$ cat src/rtl/player_sprite_reader.sv
// Player sprite ROM read engine: raster -> ROM address, colour-keyed pixel out, 2-frame walk animation.
// Optional horizontal mirroring via `define PLAYER_MIRROR_EN (adds face_left input).
module player_sprite_reader #(
    parameter int          ADDRESS     = 11,
    parameter int          COLOR_BITS  = 24,
    parameter int          SPR_W_LOG2  = 5,
    parameter int          SPR_H_LOG2  = 5,
    parameter int          ANIM_PERIOD = 8,
    parameter logic [23:0] KEY_COLOR   = 24'hFF00FF
) (
    input  logic                  clk,
    input  logic                  rst_n,
    input  logic [9:0]            hcount,
    input  logic [9:0]            vcount,
    input  logic                  frame_start,
    input  logic [9:0]            pos_x,
    input  logic [9:0]            pos_y,
    input  logic                  move,
`ifdef PLAYER_MIRROR_EN
    input  logic                  face_left,
`endif
    output logic [ADDRESS-1:0]    rom_addr,
    input  logic [COLOR_BITS-1:0] rom_dout,
    output logic                  pix_valid,
    output logic [COLOR_BITS-1:0] pix_color
);

    localparam int CNT_W = (ANIM_PERIOD > 1) ? $clog2(ANIM_PERIOD) : 1;
    localparam logic [CNT_W-1:0]      CNT_LAST = CNT_W'(ANIM_PERIOD - 1);
    localparam logic [10:0]           SPR_W    = 11'(1 << SPR_W_LOG2);
    localparam logic [10:0]           SPR_H    = 11'(1 << SPR_H_LOG2);
    localparam logic [COLOR_BITS-1:0] KEY      = KEY_COLOR[COLOR_BITS-1:0];

    typedef enum logic [1:0] {
        IDLE   = 2'd0,
        WALK_A = 2'd1,
        WALK_B = 2'd2
    } anim_state_e;

    anim_state_e            state_q, state_d;
    logic [CNT_W-1:0]       anim_cnt_q, anim_cnt_d;
    logic [9:0]             px_q, px_d, py_q, py_d;
    logic [ADDRESS-1:0]     rom_addr_q, rom_addr_d;
    logic                   in1_q, in1_d;
    logic                   pix_valid_q, pix_valid_d;
    logic [COLOR_BITS-1:0]  pix_color_q, pix_color_d;
    logic [10:0]            dx, dy;
    logic                   fbit;
    logic [SPR_W_LOG2-1:0]  x_idx;
`ifdef PLAYER_MIRROR_EN
    logic                   face_q, face_d;
`endif

    // Frame-boundary updates: position latch and walk-animation state
    always_comb begin
        px_d       = px_q;
        py_d       = py_q;
        state_d    = state_q;
        anim_cnt_d = anim_cnt_q;
`ifdef PLAYER_MIRROR_EN
        face_d     = face_q;
`endif
        if (frame_start) begin
            px_d = pos_x;
            py_d = pos_y;
`ifdef PLAYER_MIRROR_EN
            face_d = face_left;
`endif
            case (state_q)
                IDLE: begin
                    state_d    = move ? WALK_A : IDLE;
                    anim_cnt_d = '0;
                end
                WALK_A, WALK_B: begin
                    // Stopping wins over the step count
                    if (!move) begin
                        state_d    = IDLE;
                        anim_cnt_d = '0;
                    end else if (anim_cnt_q == CNT_LAST) begin
                        state_d    = (state_q == WALK_A) ? WALK_B : WALK_A;
                        anim_cnt_d = '0;
                    end else begin
                        state_d    = state_q;
                        anim_cnt_d = anim_cnt_q + CNT_W'(1);
                    end
                end
                default: begin
                    state_d    = IDLE;
                    anim_cnt_d = '0;
                end
            endcase
        end else begin
            state_d = state_q;
        end
    end

    // Stage 1: sprite-box test and ROM address; unsigned dx/dy put left/above the box outside
    always_comb begin
        dx    = {1'b0, hcount} - {1'b0, px_q};
        dy    = {1'b0, vcount} - {1'b0, py_q};
        fbit  = (state_q == WALK_B);
        in1_d = (dx < SPR_W) && (dy < SPR_H);
`ifdef PLAYER_MIRROR_EN
        if (face_q) begin
            x_idx = {SPR_W_LOG2{1'b1}} - dx[SPR_W_LOG2-1:0];
        end else begin
            x_idx = dx[SPR_W_LOG2-1:0];
        end
`else
        x_idx = dx[SPR_W_LOG2-1:0];
`endif
        if (in1_d) begin
            rom_addr_d = {fbit, dy[SPR_H_LOG2-1:0], x_idx};
        end else begin
            rom_addr_d = '0;
        end
    end

    // Stage 2: colour key on the ROM data returned for the stage-1 address
    always_comb begin
        pix_valid_d = in1_q && (rom_dout != KEY);
        if (pix_valid_d) begin
            pix_color_d = rom_dout;
        end else begin
            pix_color_d = '0;
        end
    end

    // State and pipeline registers
    always_ff @(posedge clk or negedge rst_n) begin
        if (!rst_n) begin
            state_q     <= IDLE;
            anim_cnt_q  <= '0;
            px_q        <= 10'd0;
            py_q        <= 10'd0;
            rom_addr_q  <= '0;
            in1_q       <= 1'b0;
            pix_valid_q <= 1'b0;
            pix_color_q <= '0;
`ifdef PLAYER_MIRROR_EN
            face_q      <= 1'b0;
`endif
        end else begin
            state_q     <= state_d;
            anim_cnt_q  <= anim_cnt_d;
            px_q        <= px_d;
            py_q        <= py_d;
            rom_addr_q  <= rom_addr_d;
            in1_q       <= in1_d;
            pix_valid_q <= pix_valid_d;
            pix_color_q <= pix_color_d;
`ifdef PLAYER_MIRROR_EN
            face_q      <= face_d;
`endif
        end
    end

    assign rom_addr  = rom_addr_q;
    assign pix_valid = pix_valid_q;
    assign pix_color = pix_color_q;

endmodule

$ cat config.mk
export PLATFORM = asap7
export DESIGN_NAME = player_sprite_reader
export DESIGN_NICKNAME = d
export VERILOG_FILES = /design/src/rtl/player_sprite_reader.sv
export SDC_FILE = /design/constraint.sdc
export NUM_CORES = 1
export LEC_CHECK = 0
export BUFFER_PORTS_ARGS = -buffer_cell BUFx4_ASAP7_75t_R
export CAP_MARGIN = 20
export CORE_UTILIZATION = 58
export CORNER = BC
export CTS_CLUSTER_SIZE = 8
export DETAILED_ROUTE_END_ITERATION = 6
export PLACE_DENSITY = 0.87
export SLEW_MARGIN = 20
export SYNTH_ARGS = -nofsm -noshare
export SYNTH_HDL_FRONTEND = slang
export SYNTH_SLANG_ARGS = --single-unit
export TNS_END_PERCENT = 50
$ cat constraint.sdc
# times in ps, capacitances in fF
create_clock -name clk -period 570 [get_ports clk]
set_input_delay 171 -clock clk [delete_from_list [all_inputs] [get_ports clk]]
set_output_delay 171 -clock clk [all_outputs]
set_load 0.5 [all_outputs]
Yosys cells after proc, flatten, opt, wreduce, memory -nomap -nowiden

Cells that the tools add are included.

Input port bits: 68
Register bits: 62
Word-level logic and storage cells: 33
Output and inout bits: 36

Mux-type cells: 10
$lt $le $gt $ge: 2
$add $sub $neg: 3
Reduce and logical (&&, ||, !) cells: 5
Equality and inequality tests: 5

Operators by type and width:

| cell                   | count |
|---|---|
| $mux W24               | 1 |
| $ne A24 B24 Y1 const B | 1 |
| $lt A11 B6 Y1 const B  | 2 |
| $sub A10 B10 Y11       | 2 |
| $mux W11               | 1 |
| $mux W3                | 3 |
| $mux W2                | 3 |
| $pmux W2 S2            | 1 |
| $add A3 B1 Y3 const B  | 1 |
| $eq A3 B3 Y1 const B   | 1 |
| $ne A3 B3 Y1 const B   | 1 |
| $eq A2 B1 Y1 const B   | 1 |
| $eq A2 B2 Y1 const B   | 1 |
| $logic_and A1 B1 Y1    | 2 |
| $logic_not A2 Y1       | 1 |
| $reduce_and A2 Y1      | 1 |
| $reduce_or A2 Y1       | 1 |
| $mux W1                | 1 |

Depth between registers and ports, before layout

Gate-level depths: netlist of the first run.

Depth after elaboration: 5
Gate-level depth with buffers: 10
Gate-level depth less buffers: 9

Least setup slack after synthesis of the first run

OpenSTA, ideal clock, no wires.

Kind: in2reg
From: input hcount[0]
To: register rom_addr_q[6], in the netlist rom_addr[6]
Cell stages on the path: 10
Setup slack: 173.3 ps
Library setup time: 14.9 ps
Arrival: 381.8 ps
Data required time: 555.1 ps
Path buffers: 1
Cell sequence: NOR2x1 > FAx1 > MAJx2 > MAJx2 > AO221x1 > XNOR2x1 > AND4x1 > AND4x2 > BUFx6f > AND4x2

Word-level cells in the longest chain between the ends: 4

RTL lines:

| what                 | RTL line | RTL |
|---|---|---|
| start, declared      | 13       | `input logic [9:0] hcount,` |
| $sub A10 B10 Y11     | 99       | `dx = {1'b0, hcount} - {1'b0, px_q};` |
| $lt A11 B6 Y1        | 102      | `in1_d = (dx < SPR_W) && (dy < SPR_H);` |
| $logic_and A1 B1 Y1  | 102      |  |
| $mux W11             | 112      | `if (in1_d) begin` |
| via rom_addr_d[6]    | 43       | `logic [ADDRESS-1:0] rom_addr_q, rom_addr_d;` |
| end signal, assigned | 148      | `rom_addr_q <= rom_addr_d;` |
| end, declared        | 43       |  |

The timed path passes the listed nets, and every way through them passes these cells.
A chain may end at the register's enable or synchronous reset.

Final worst setup path of the first run

From: input hcount[0]
To: register rom_addr_q[10], in the netlist rom_addr[10]

The elaborated chain is that of the path after synthesis.

==> flow_summary.yaml, run 1 <==
setup_path:
  reg2regPathDepth: 9
  r2r_end: "rom_addr[10]$_DFF_PN0_"
  reg2reg_from: "px_q[0]$_DFFE_PN0P_"
  cp_max_fo: 12
  worstPathArrival_ps: 413
  cp-start-kind: "input pin"
  endpoint_kind: "flop"
  crit_type: "in2reg"
  worstPathRequired_ps: 601
  r2r_setup_slack_ps: 264
clock_tree:
  path_clk_slew_ps: 26
  clk_path_buf_depth: 2
  clock-root-buffer: "BUFx2"
  cts_tree: "done"
  cts_resized: 0
  clkLatencyLatePin_ps: 47
  cts_setup_buffers: 0
  cts_made_buffers: 9
  holdBufCountCts: 0
  htreeDepth: 3
  numClockSinks: 62
floorplanning:
  start_util_pct: 59.5
  die_w_um: 11.4
  placementRows: 34
  ioPinCount: 104
  dieArea_um2: 129
  die_h_um: 11.4
  core_area_um2: 85.8
cells_and_area:
  fin_util_pct: 77.9
  area_growth_pct: 31.0
  fin_nets: 583
  finalNonFillerCells: 586
  drive_above_1_share_pct: 43.8
  diodes: 0
synth:
  synth_xor_area_share_pct: 10.1
  synth_compound_area_share_pct: 13.8
  synth_simple_gate_area_share_pct: 20.8
  yosys_warnings: 1
  synth_comb_area_leader: "simple AND/OR/NAND/NOR gates"
  synth_seq_cells: 62
  ys_seq_area_share_pct: 46.1
  synthAdderAreaFrac_pct: 2.60
  ys_types: 34
  avgSynthCellArea_um2: 0.146
  synth_area_um2: 51.0
  syn_inst: 349
grt:
  grt_use_total_pct: 9.69
  grt_overflow: 0
  grt_pass1_wl_mm: 1.58
  grt_max_degree: 63
  first_global_vias: 3560
sta:
  fin_skew_ps: 5.07
  period_share_pct: 67.0
  finalCriticalPeriod_ps: 382
  slew-limit-headroom_pct: 60.6
  hold_viol_final: 0
  fmax_mhz: 2620
  drv_slew: 0
  final.setup.tns_ps: 0
  rsz0062_at_grt: "false"
  tightest_slew_ps: 126
  setup_viol_count_final: 0
placement:
  portBuffers: 103
  placed_cells: 570
  gp_congestion: 0.565
  hpwlAfterDp_um: 778
route:
  vias: 3649
  route.detailed.drc: 0
  routedWlPerCell_um: 1.66
  first_pass_iters: 3
  dr.first_iter.drc_count: 122
  drt-total-wl_um: 973
  viasPerCell: 6.23
  antenna_left: 0
pwr:
  ir_drop_mv: 1.77
  finalPower_w: 0.000374
  cellLeakagePower_nw: 35.7
  power_density_mw_per_mm2: 5600
job:
  max-cap-violations: 0
outcome:
  outcome: "complete, no violations"
min_path:
  hp-start: "anim_cnt_q[2]$_DFFE_PN0P_"
  holdPathEnd: "anim_cnt_q[2]$_DFFE_PN0P_"
  worstHoldPathType: "reg2reg"
  min_path_cells: 2
metal layers:
layer | GRT usage [%] | vias up | wire length, µm
M1 | - | 1422 | -
M2 | 20.0 | 1915 | 302
M3 | 19.4 | 239 | 481
M4 | 4.44 | 73 | 123
M5 | 4.01 | 0 | 66
M6 | 0 | 0 | 0
M7 | 0 | - | 0
sequential cells by signal, indices dropped and copies added, names as in the netlist:
name	cells
anim_cnt_q	3
in1_q	1
pix_color	24
pix_valid	1
px_q	10
py_q	10
rom_addr	11
state_q	2
critical path: stages:
cell     delay (ps)
BUFx4            17
NOR2x1           10
FAx1             28
MAJx2            27
MAJx2            20
AO221x1          25
XNOR2x1          18
AND4x1           22
AND4x2           39
AND5x1           32
layout by cell type, fill, tap and decap left out, types with 2 or more instances in the layout:
master         n
BUFx4        103
DFFASRHQNx1   62
TIEHIx1       62
INVx1         54
AND2x2        38
AO21x1        36
NOR2x1        23
XOR2x2        17
XNOR2x2       13
AND4x2        11
AND4x1        10
BUFx2          9
OR3x1          8
OA211x2        8
OR2x2          7
AND3x1         7
MAJx2          7
OA21x2         5
AO22x1         5
AO221x1        4
AO32x1         3
AND5x1         3
INVx4          3
OAI21x1        2
NAND2x1        2
OR4x1          2
NAND3x1        2
FAx1           2
INVx5          2
BUFx12         2
power breakdown:
group / internal (W) / switching [W] / total (W)
clock network: 0.0000510 / 0.0000675 / 0.000119
registers: 0.000114 / 0.0000129 / 0.000127
logic: 0.0000726 / 0.0000555 / 0.000128
total: 0.000238 / 0.000136 / 0.000374
cell usage after synthesis (all sizes together):
master	instances	area (µm²)
TIEHI	1	0.0437
AND2	38	3.32
XNOR2	14	2.26
INV	54	2.36
MAJ	7	0.919
BUF	11	0.962
OA211	8	0.933
AND5	3	0.350
XOR2	18	2.90
AOI22	1	0.146
DFFASRHQN	62	23.5
OAI21	2	0.233
OR4	2	0.204
FA	2	0.408
AO21	36	3.15
OA21	5	0.510
AOI21	1	0.117
AO221	5	0.744
NAND2	2	0.175
AO32	3	0.350
NOR2	23	2.01
AO22	5	0.656
AND4	21	2.30
NAND3	2	0.321
AND3	7	0.612
OR2	7	0.612
OR3	8	0.700
OA222	1	0.175
metrics by stage:
step	hold WS (ps)	instance area [µm²]	setup WS, ps
after floorplan	50.8	53.7	173
after global placement	51.7	65.2	147
after detailed placement	53.6	65.2	144
after CTS	54.3	66.8	191
after global routing	56.3	66.8	187
final	54.2	66.8	188
worst max-delay path by stage:
stage,start,endpoint,slack (ps),depth (start not counted)
2_1_floorplan,hcount[0],rom_addr[6]$_DFF_PN0_,173,10
3_3_place_gp,hcount[0],rom_addr[10]$_DFF_PN0_,147,10
3_5_place_dp,hcount[0],rom_addr[10]$_DFF_PN0_,144,10
4_1_cts,hcount[0],rom_addr[10]$_DFF_PN0_,191,10
5_1_grt,hcount[0],rom_addr[10]$_DFF_PN0_,187,10
6_report,hcount[0],rom_addr[10]$_DFF_PN0_,188,10
area by class of cell:
class / instances / area (µm²)
tie: 62 / 2.71
tap: 68 / 1.98
timing repair buffer: 103 / 10.5
clock inverter: 5 / 0.467
multi-input combinational: 221 / 24.1
fill: 429 / 19.0
sequential: 62 / 23.5
clock buffer: 11 / 1.12
inverter: 54 / 2.36
cell families (layout without fill, tap and decap cells):
group / Yosys count / after routing
and+or+nand+nor: 113 / 113
AOI/OAI and AO/OA: 67 / 67
buffers and inverters: 65 / 173
xor gates and xnor gates: 32 / 32
other: 1 / 62
adders and majority gates: 9 / 9
DFF: 62 / 62
No activity file was read; power rests on OpenSTA's default activity.
==> run 2, diff against run 1 <==
--- a/config.mk
+++ b/config.mk
@@ -7,11 +7,11 @@
 export LEC_CHECK = 0
 export BUFFER_PORTS_ARGS = -buffer_cell BUFx4_ASAP7_75t_R
 export CAP_MARGIN = 20
-export CORE_UTILIZATION = 58
+export CORE_UTILIZATION = 54
 export CORNER = BC
 export CTS_CLUSTER_SIZE = 8
 export DETAILED_ROUTE_END_ITERATION = 6
-export PLACE_DENSITY = 0.87
+export PLACE_DENSITY = 0.82
 export SLEW_MARGIN = 20
 export SYNTH_ARGS = -nofsm -noshare
 export SYNTH_HDL_FRONTEND = slang
==> constraint.sdc (replaced) <==
# times in ps, capacitances in fF
create_clock -name clk -period 390 [get_ports clk]
set_input_delay 117 -clock clk [delete_from_list [all_inputs] [get_ports clk]]
set_output_delay 117 -clock clk [all_outputs]
set_load 0.5 [all_outputs]
==> run 2 against run 1 <==
  * Design area rose by 0.39%
  * Worst hold slack got worse by 0.070 ps
  * Clock-buffer cell count did not move
  * Flip-flop and latch count did not move
  * Combinational power rose by 47%
  * Cell count rose by 0.34%
  * Sequential power rose by 46%
  * Total power rose by 46%
  * Critical path type unchanged
  * Largest cell class unchanged
==> flow_summary.yaml, run 2 (synthesized netlist as in run 1, its figures left out) <==
pwr:
  p_sw_w: 0.000200
  power_density_mw_per_mm2: 8170
  finalPower_w: 0.000548
  comb_power_share_pct: 34.4
  cellLeakagePower_nw: 35.7
  p_sw_share_pct: 36.5
  ir_drop_mv: 2.31
  clkPwrFrac_pct: 31.6
  pwr-share-seq_pct: 34.0
  p_int_w: 0.000348
floorplanning:
  die_h_um: 11.7
  placementRows: 35
  ioPinCount: 104
  dieArea_um2: 137
  start_util_pct: 55.8
  core_area_um2: 91.3
  die_w_um: 11.7
setup_path:
  worstPathRequired_ps: 421
  max_stage_delay_ps: 40
  cp-start-kind: "input pin"
  cp_max_fo: 12
  cp_slowest_cell: "AND4x2"
  r2r_setup_slack_ps: 86
  path_common_cell: "MAJx2"
  crit_family: "simple AND/OR/NAND/NOR gates"
  crit_buf_inv: 1
  crit_type: "in2reg"
  endpoint_kind: "flop"
  path_cells: "BUFx4, NOR2x1, FAx1, MAJx2, MAJx2, AO221x1, OR2x2, AND4x1, AND4x2, AND5x1"
  worstPathArrival_ps: 358
sta:
  hold_viol_final: 0
  slew-limit-headroom_pct: 60.7
  finalCriticalPeriod_ps: 327
  drv_slew: 0
  tightest_slew_ps: 126
  rsz0062_at_grt: "false"
  fin_skew_ps: 4.79
  setup_slack_ps: 63.5
  period_share_pct: 83.7
  setup_viol_count_final: 0
  fmax_mhz: 3060
  final.setup.tns_ps: 0
job:
  max-cap-violations: 0
route:
  viasPerCell: 6.30
  routedWlPerCell_um: 1.67
  antenna_left: 0
  vias: 3703
  dr.first_iter.drc_count: 69
  drt-total-wl_um: 980
  first_pass_iters: 4
  route.detailed.drc: 0
clock_tree:
  clock-root-buffer: "BUFx2"
  clk_path_buf_depth: 2
  htreeDepth: 3
  cts_setup_buffers: 0
  holdBufCountCts: 0
  cts_resized: 0
  path_clk_slew_ps: 26
  numClockSinks: 62
  cts_made_buffers: 9
  cts_tree: "done"
  clkLatencyLatePin_ps: 47
cells_and_area:
  drive_above_1_share_pct: 43.8
  diodes: 0
  fin_nets: 583
  largest_reg_flops: 24
  layout_common_cells: "103 x BUFx4, 62 x DFFASRHQNx1, 62 x TIEHIx1"
  area_growth_pct: 31.5
  fill_cells: 494
  layout_commonest_cell: "BUFx4"
  stdcell_area_um2: 67.0
placement:
  hpwlAfterDp_um: 776
  preCtsSetupSlack_ps: 18.7
  place_area_um2: 65.2
  gp_congestion: 0.546
  portBuffers: 103
grt:
  grt_use_total_pct: 9.05
  grt_max_degree: 63
  grt_overflow: 0
  first_global_vias: 3578
  grt_pass1_wl_mm: 1.60
outcome:
  outcome: "complete, no violations"
min_path:
  worstHoldPathType: "reg2reg"
[run 2: cell count changes in the layout (fill, tap and decap cells not counted), sizes merged]
cell	change
CKINVDC	+1
INV	-1
[run 2: area by class of cell]
cell class	instances	area, µm²	area share (%)
well taps	70	2.04	3.04
flip-flops and latches	62	23.5	35.1
repair buffers	103	10.5	15.7
multi-input cells	221	24.1	36.0
inverters	54	2.36	3.52
clock buffers	11	1.12	1.67
tie cells	62	2.71	4.05
clock inverters	5	0.671	1.00
[run 2: worst reg2reg max path: stages (launching register included)]
cell         delay [ps]
DFFASRHQNx1          57
NOR2x1               18
FAx1                 27
MAJx2                27
MAJx2                20
AO221x1              26
OR2x2                18
AND4x1               21
AND4x2               40
AND5x1               34
[run 2: layer usage]
layer	GRT usage (%)	wire length (µm)	share of wire, %
M3	18.6	482	49
M6	0	0	0
M4	3.12	98	10
M5	4.26	68	6.9
M7	0	0	0
M2	18.5	331	34
[run 2: stage by stage]
stage | util [%] | std cells | hold WS [ps]
global placement | 71.4 | 572 | 51.7
CTS | 73.4 | 588 | 53.9
floorplan | - | 410 | 50.8
global route | 73.4 | 588 | 56.3
detailed placement | 71.4 | 572 | 53.8
finish | 73.4 | 588 | 54.2
[run 2: final timing paths]
path / startpoint / to / depth (start not counted)
min in group asynchronous: rst_n / py_q[5]$_DFFE_PN0P_ / 1
setup reg to reg: px_q[0]$_DFFE_PN0P_ / rom_addr[10]$_DFF_PN0_ / 9
max in group asynchronous: rst_n / pix_color[11]$_DFF_PN0_ / 1
hold / removal: state_q[1]$_DFFE_PN0P_ / rom_addr[10]$_DFF_PN0_ / 2
hold reg to reg: state_q[1]$_DFFE_PN0P_ / rom_addr[10]$_DFF_PN0_ / 2
setup / recovery: hcount[0] / rom_addr[10]$_DFF_PN0_ / 10
[run 2: power groups by stage]
stage                     Combinational (W)  Sequential, W  Clock (W)
final                              0.000188       0.000186   0.000173
after floorplan                    0.000148       0.000187          0
after detailed placement           0.000187       0.000191          0
after global placement             0.000184       0.000190          0
after CTS                          0.000188       0.000186   0.000173
after global routing               0.000195       0.000188   0.000182
==> run 3, diff against run 2 <==
==> constraint.sdc (replaced) <==
# times in ps, capacitances in fF
create_clock -name clk -period 341 [get_ports clk]
set_input_delay 102.3 -clock clk [delete_from_list [all_inputs] [get_ports clk]]
set_output_delay 102.3 -clock clk [all_outputs]
set_load 0.5 [all_outputs]
==> run 3 against run 2 <==
  * Clock-buffer cell count unchanged
  * Critical endpoint unchanged
  * Sequential power grew 15%
  * Highest routed layer unchanged
  * Routed wire length shrank 0.61%
  * Largest power group unchanged
  * Die area did not move
==> flow_summary.yaml, run 3 (synthesized netlist as in run 1, its figures left out) <==
route:
  viasPerCell: 6.10
  m2_length_um: 320
  routedWlPerCell_um: 1.65
  route.m3.wl_um: 469
  vias: 3613
  wl_m4_um: 107
  antenna_left: 0
  dr.first_iter.drc_count: 65
  route.detailed.drc: 0
  drt-total-wl_um: 974
  first_pass_iters: 4
placement:
  gp_congestion: 0.544
  portBuffers: 103
  hpwlAfterDp_um: 789
  place_area_um2: 65.6
  placed_cells: 576
setup_path:
  max_stage_delay_ps: 40
  cp_slowest_cell: "AND4x2"
  r2r_setup_slack_ps: 40
  crit_type: "in2reg"
  path_cells: "BUFx4, NOR2x1, FAx1, MAJx2, MAJx2, AO221x1, XNOR2x1, AND4x1, AND4x2, AND5x1"
  cp-start-kind: "input pin"
  r2r_end: "rom_addr[10]$_DFF_PN0_"
  reg2reg_from: "px_q[0]$_DFFE_PN0P_"
  worstPathArrival_ps: 340
  worstSetupStartpoint: "hcount[0]"
  crit_buf_inv: 1
  crit_family: "simple AND/OR/NAND/NOR gates"
  worstPathRequired_ps: 371
  crit_end: "rom_addr[10]$_DFF_PN0_"
  cp.depth: 10
  cp_max_fo: 12
  path_common_cell: "MAJx2"
  endpoint_kind: "flop"
  reg2regPathDepth: 9
sta:
  fin_skew_ps: 5.65
  slew-limit-headroom_pct: 60.4
  hold_slack_ps: 53.4
  tightest_slew_ps: 127
  finalCriticalPeriod_ps: 310
  final.setup.tns_ps: 0
  setup_viol_count_final: 0
  rsz0062_at_grt: "false"
  hold_viol_final: 0
  fmax_mhz: 3230
  drv_slew: 0
  period_share_pct: 90.8
grt:
  grt_overflow: 0
  grt_max_degree: 63
  first_global_vias: 3583
  grt_use_total_pct: 9.08
  grt_pass1_wl_mm: 1.62
cells_and_area:
  layout_commonest_cell: "BUFx4"
  diodes: 0
  finalNonFillerCells: 592
  area_growth_pct: 31.8
  fin_nets: 587
  largest_reg_flops: 24
  layout_common_cells: "103 x BUFx4, 62 x DFFASRHQNx1, 62 x TIEHIx1"
  stdcell_area_um2: 67.2
  drive_above_1_share_pct: 44.3
clock_tree:
  cts_resized: 0
  htreeDepth: 3
  clock-root-buffer: "BUFx2"
  numClockSinks: 62
  path_clk_slew_ps: 27
  cts_tree: "done"
  cts_made_buffers: 9
  cts_setup_buffers: 0
  clkLatencyLatePin_ps: 46
  holdBufCountCts: 0
  clk_path_buf_depth: 2
floorplanning:
  die_w_um: 11.7
  die_h_um: 11.7
  placementRows: 35
  start_util_pct: 55.8
  dieArea_um2: 137
  ioPinCount: 104
  core_area_um2: 91.3
job:
  max-cap-violations: 0
pwr:
  cellLeakagePower_nw: 35.9
  power_density_mw_per_mm2: 9370
  ir_drop_mv: 3.65
outcome:
  outcome: "complete, no violations"
min_path:
  worstHoldPathType: "reg2reg"
-- run 3: worst register-to-register path, stage by stage, from the launching register on --
cell,delay [ps]
DFFASRHQNx1,57
NOR2x1,18
FAx1,25
MAJx2,26
MAJx2,20
AO221x1,25
XNOR2x1,19
AND4x1,22
AND4x2,40
AND5x1,33
-- run 3: power breakdown --
part	total (W)	internal, W	switching, W
combinational	0.000217	0.000123	0.0000939
clock	0.000199	0.0000858	0.000113
sequential	0.000213	0.000191	0.0000214
total	0.000629	0.000401	0.000229
-- run 3: metal layers --
metal	up-vias	GRT usage, %	share of wire [%]
M6	0	0	0
M2	1883	18.9	33
M1	1429	-	-
M5	0	4.17	7.8
M4	70	3.56	11
M3	231	18.1	48
M7	-	0	0
-- run 3: area by class of cell --
cell class	instances	area, µm²
repair buffers	107	10.9
clock buffers	11	1.12
tie cells	62	2.71
multi-input cells	221	24.1
flip-flops and latches	62	23.5
well taps	70	2.04
clock inverters	5	0.467
inverters	54	2.36
fillers	489	24.2
-- run 3: metrics by stage --
step | util (%) | power (W) | setup slack [ps]
floorplan | - | 0.000384 | 13.0
global placement | 71.8 | 0.000431 | -10.8
detailed placement | 71.8 | 0.000434 | -12.6
CTS | 73.6 | 0.000629 | 33.0
global route | 73.6 | 0.000649 | 28.8
finish | 73.6 | 0.000629 | 31.3
-- run 3: worst min path at each step --
stage	start	end	slack, ps	cells after the start
3_5_place_dp	anim_cnt_q[2]$_DFFE_PN0P_	anim_cnt_q[2]$_DFFE_PN0P_	53	2
4_1_cts	in1_q$_DFF_PN0_	pix_color[8]$_DFF_PN0_	54	2
5_1_grt	anim_cnt_q[2]$_DFFE_PN0P_	anim_cnt_q[2]$_DFFE_PN0P_	56	2
6_report	in1_q$_DFF_PN0_	pix_color[8]$_DFF_PN0_	53	2
2_1_floorplan	anim_cnt_q[2]$_DFFE_PN0P_	anim_cnt_q[2]$_DFFE_PN0P_	51	2
3_3_place_gp	anim_cnt_q[2]$_DFFE_PN0P_	anim_cnt_q[2]$_DFFE_PN0P_	52	2
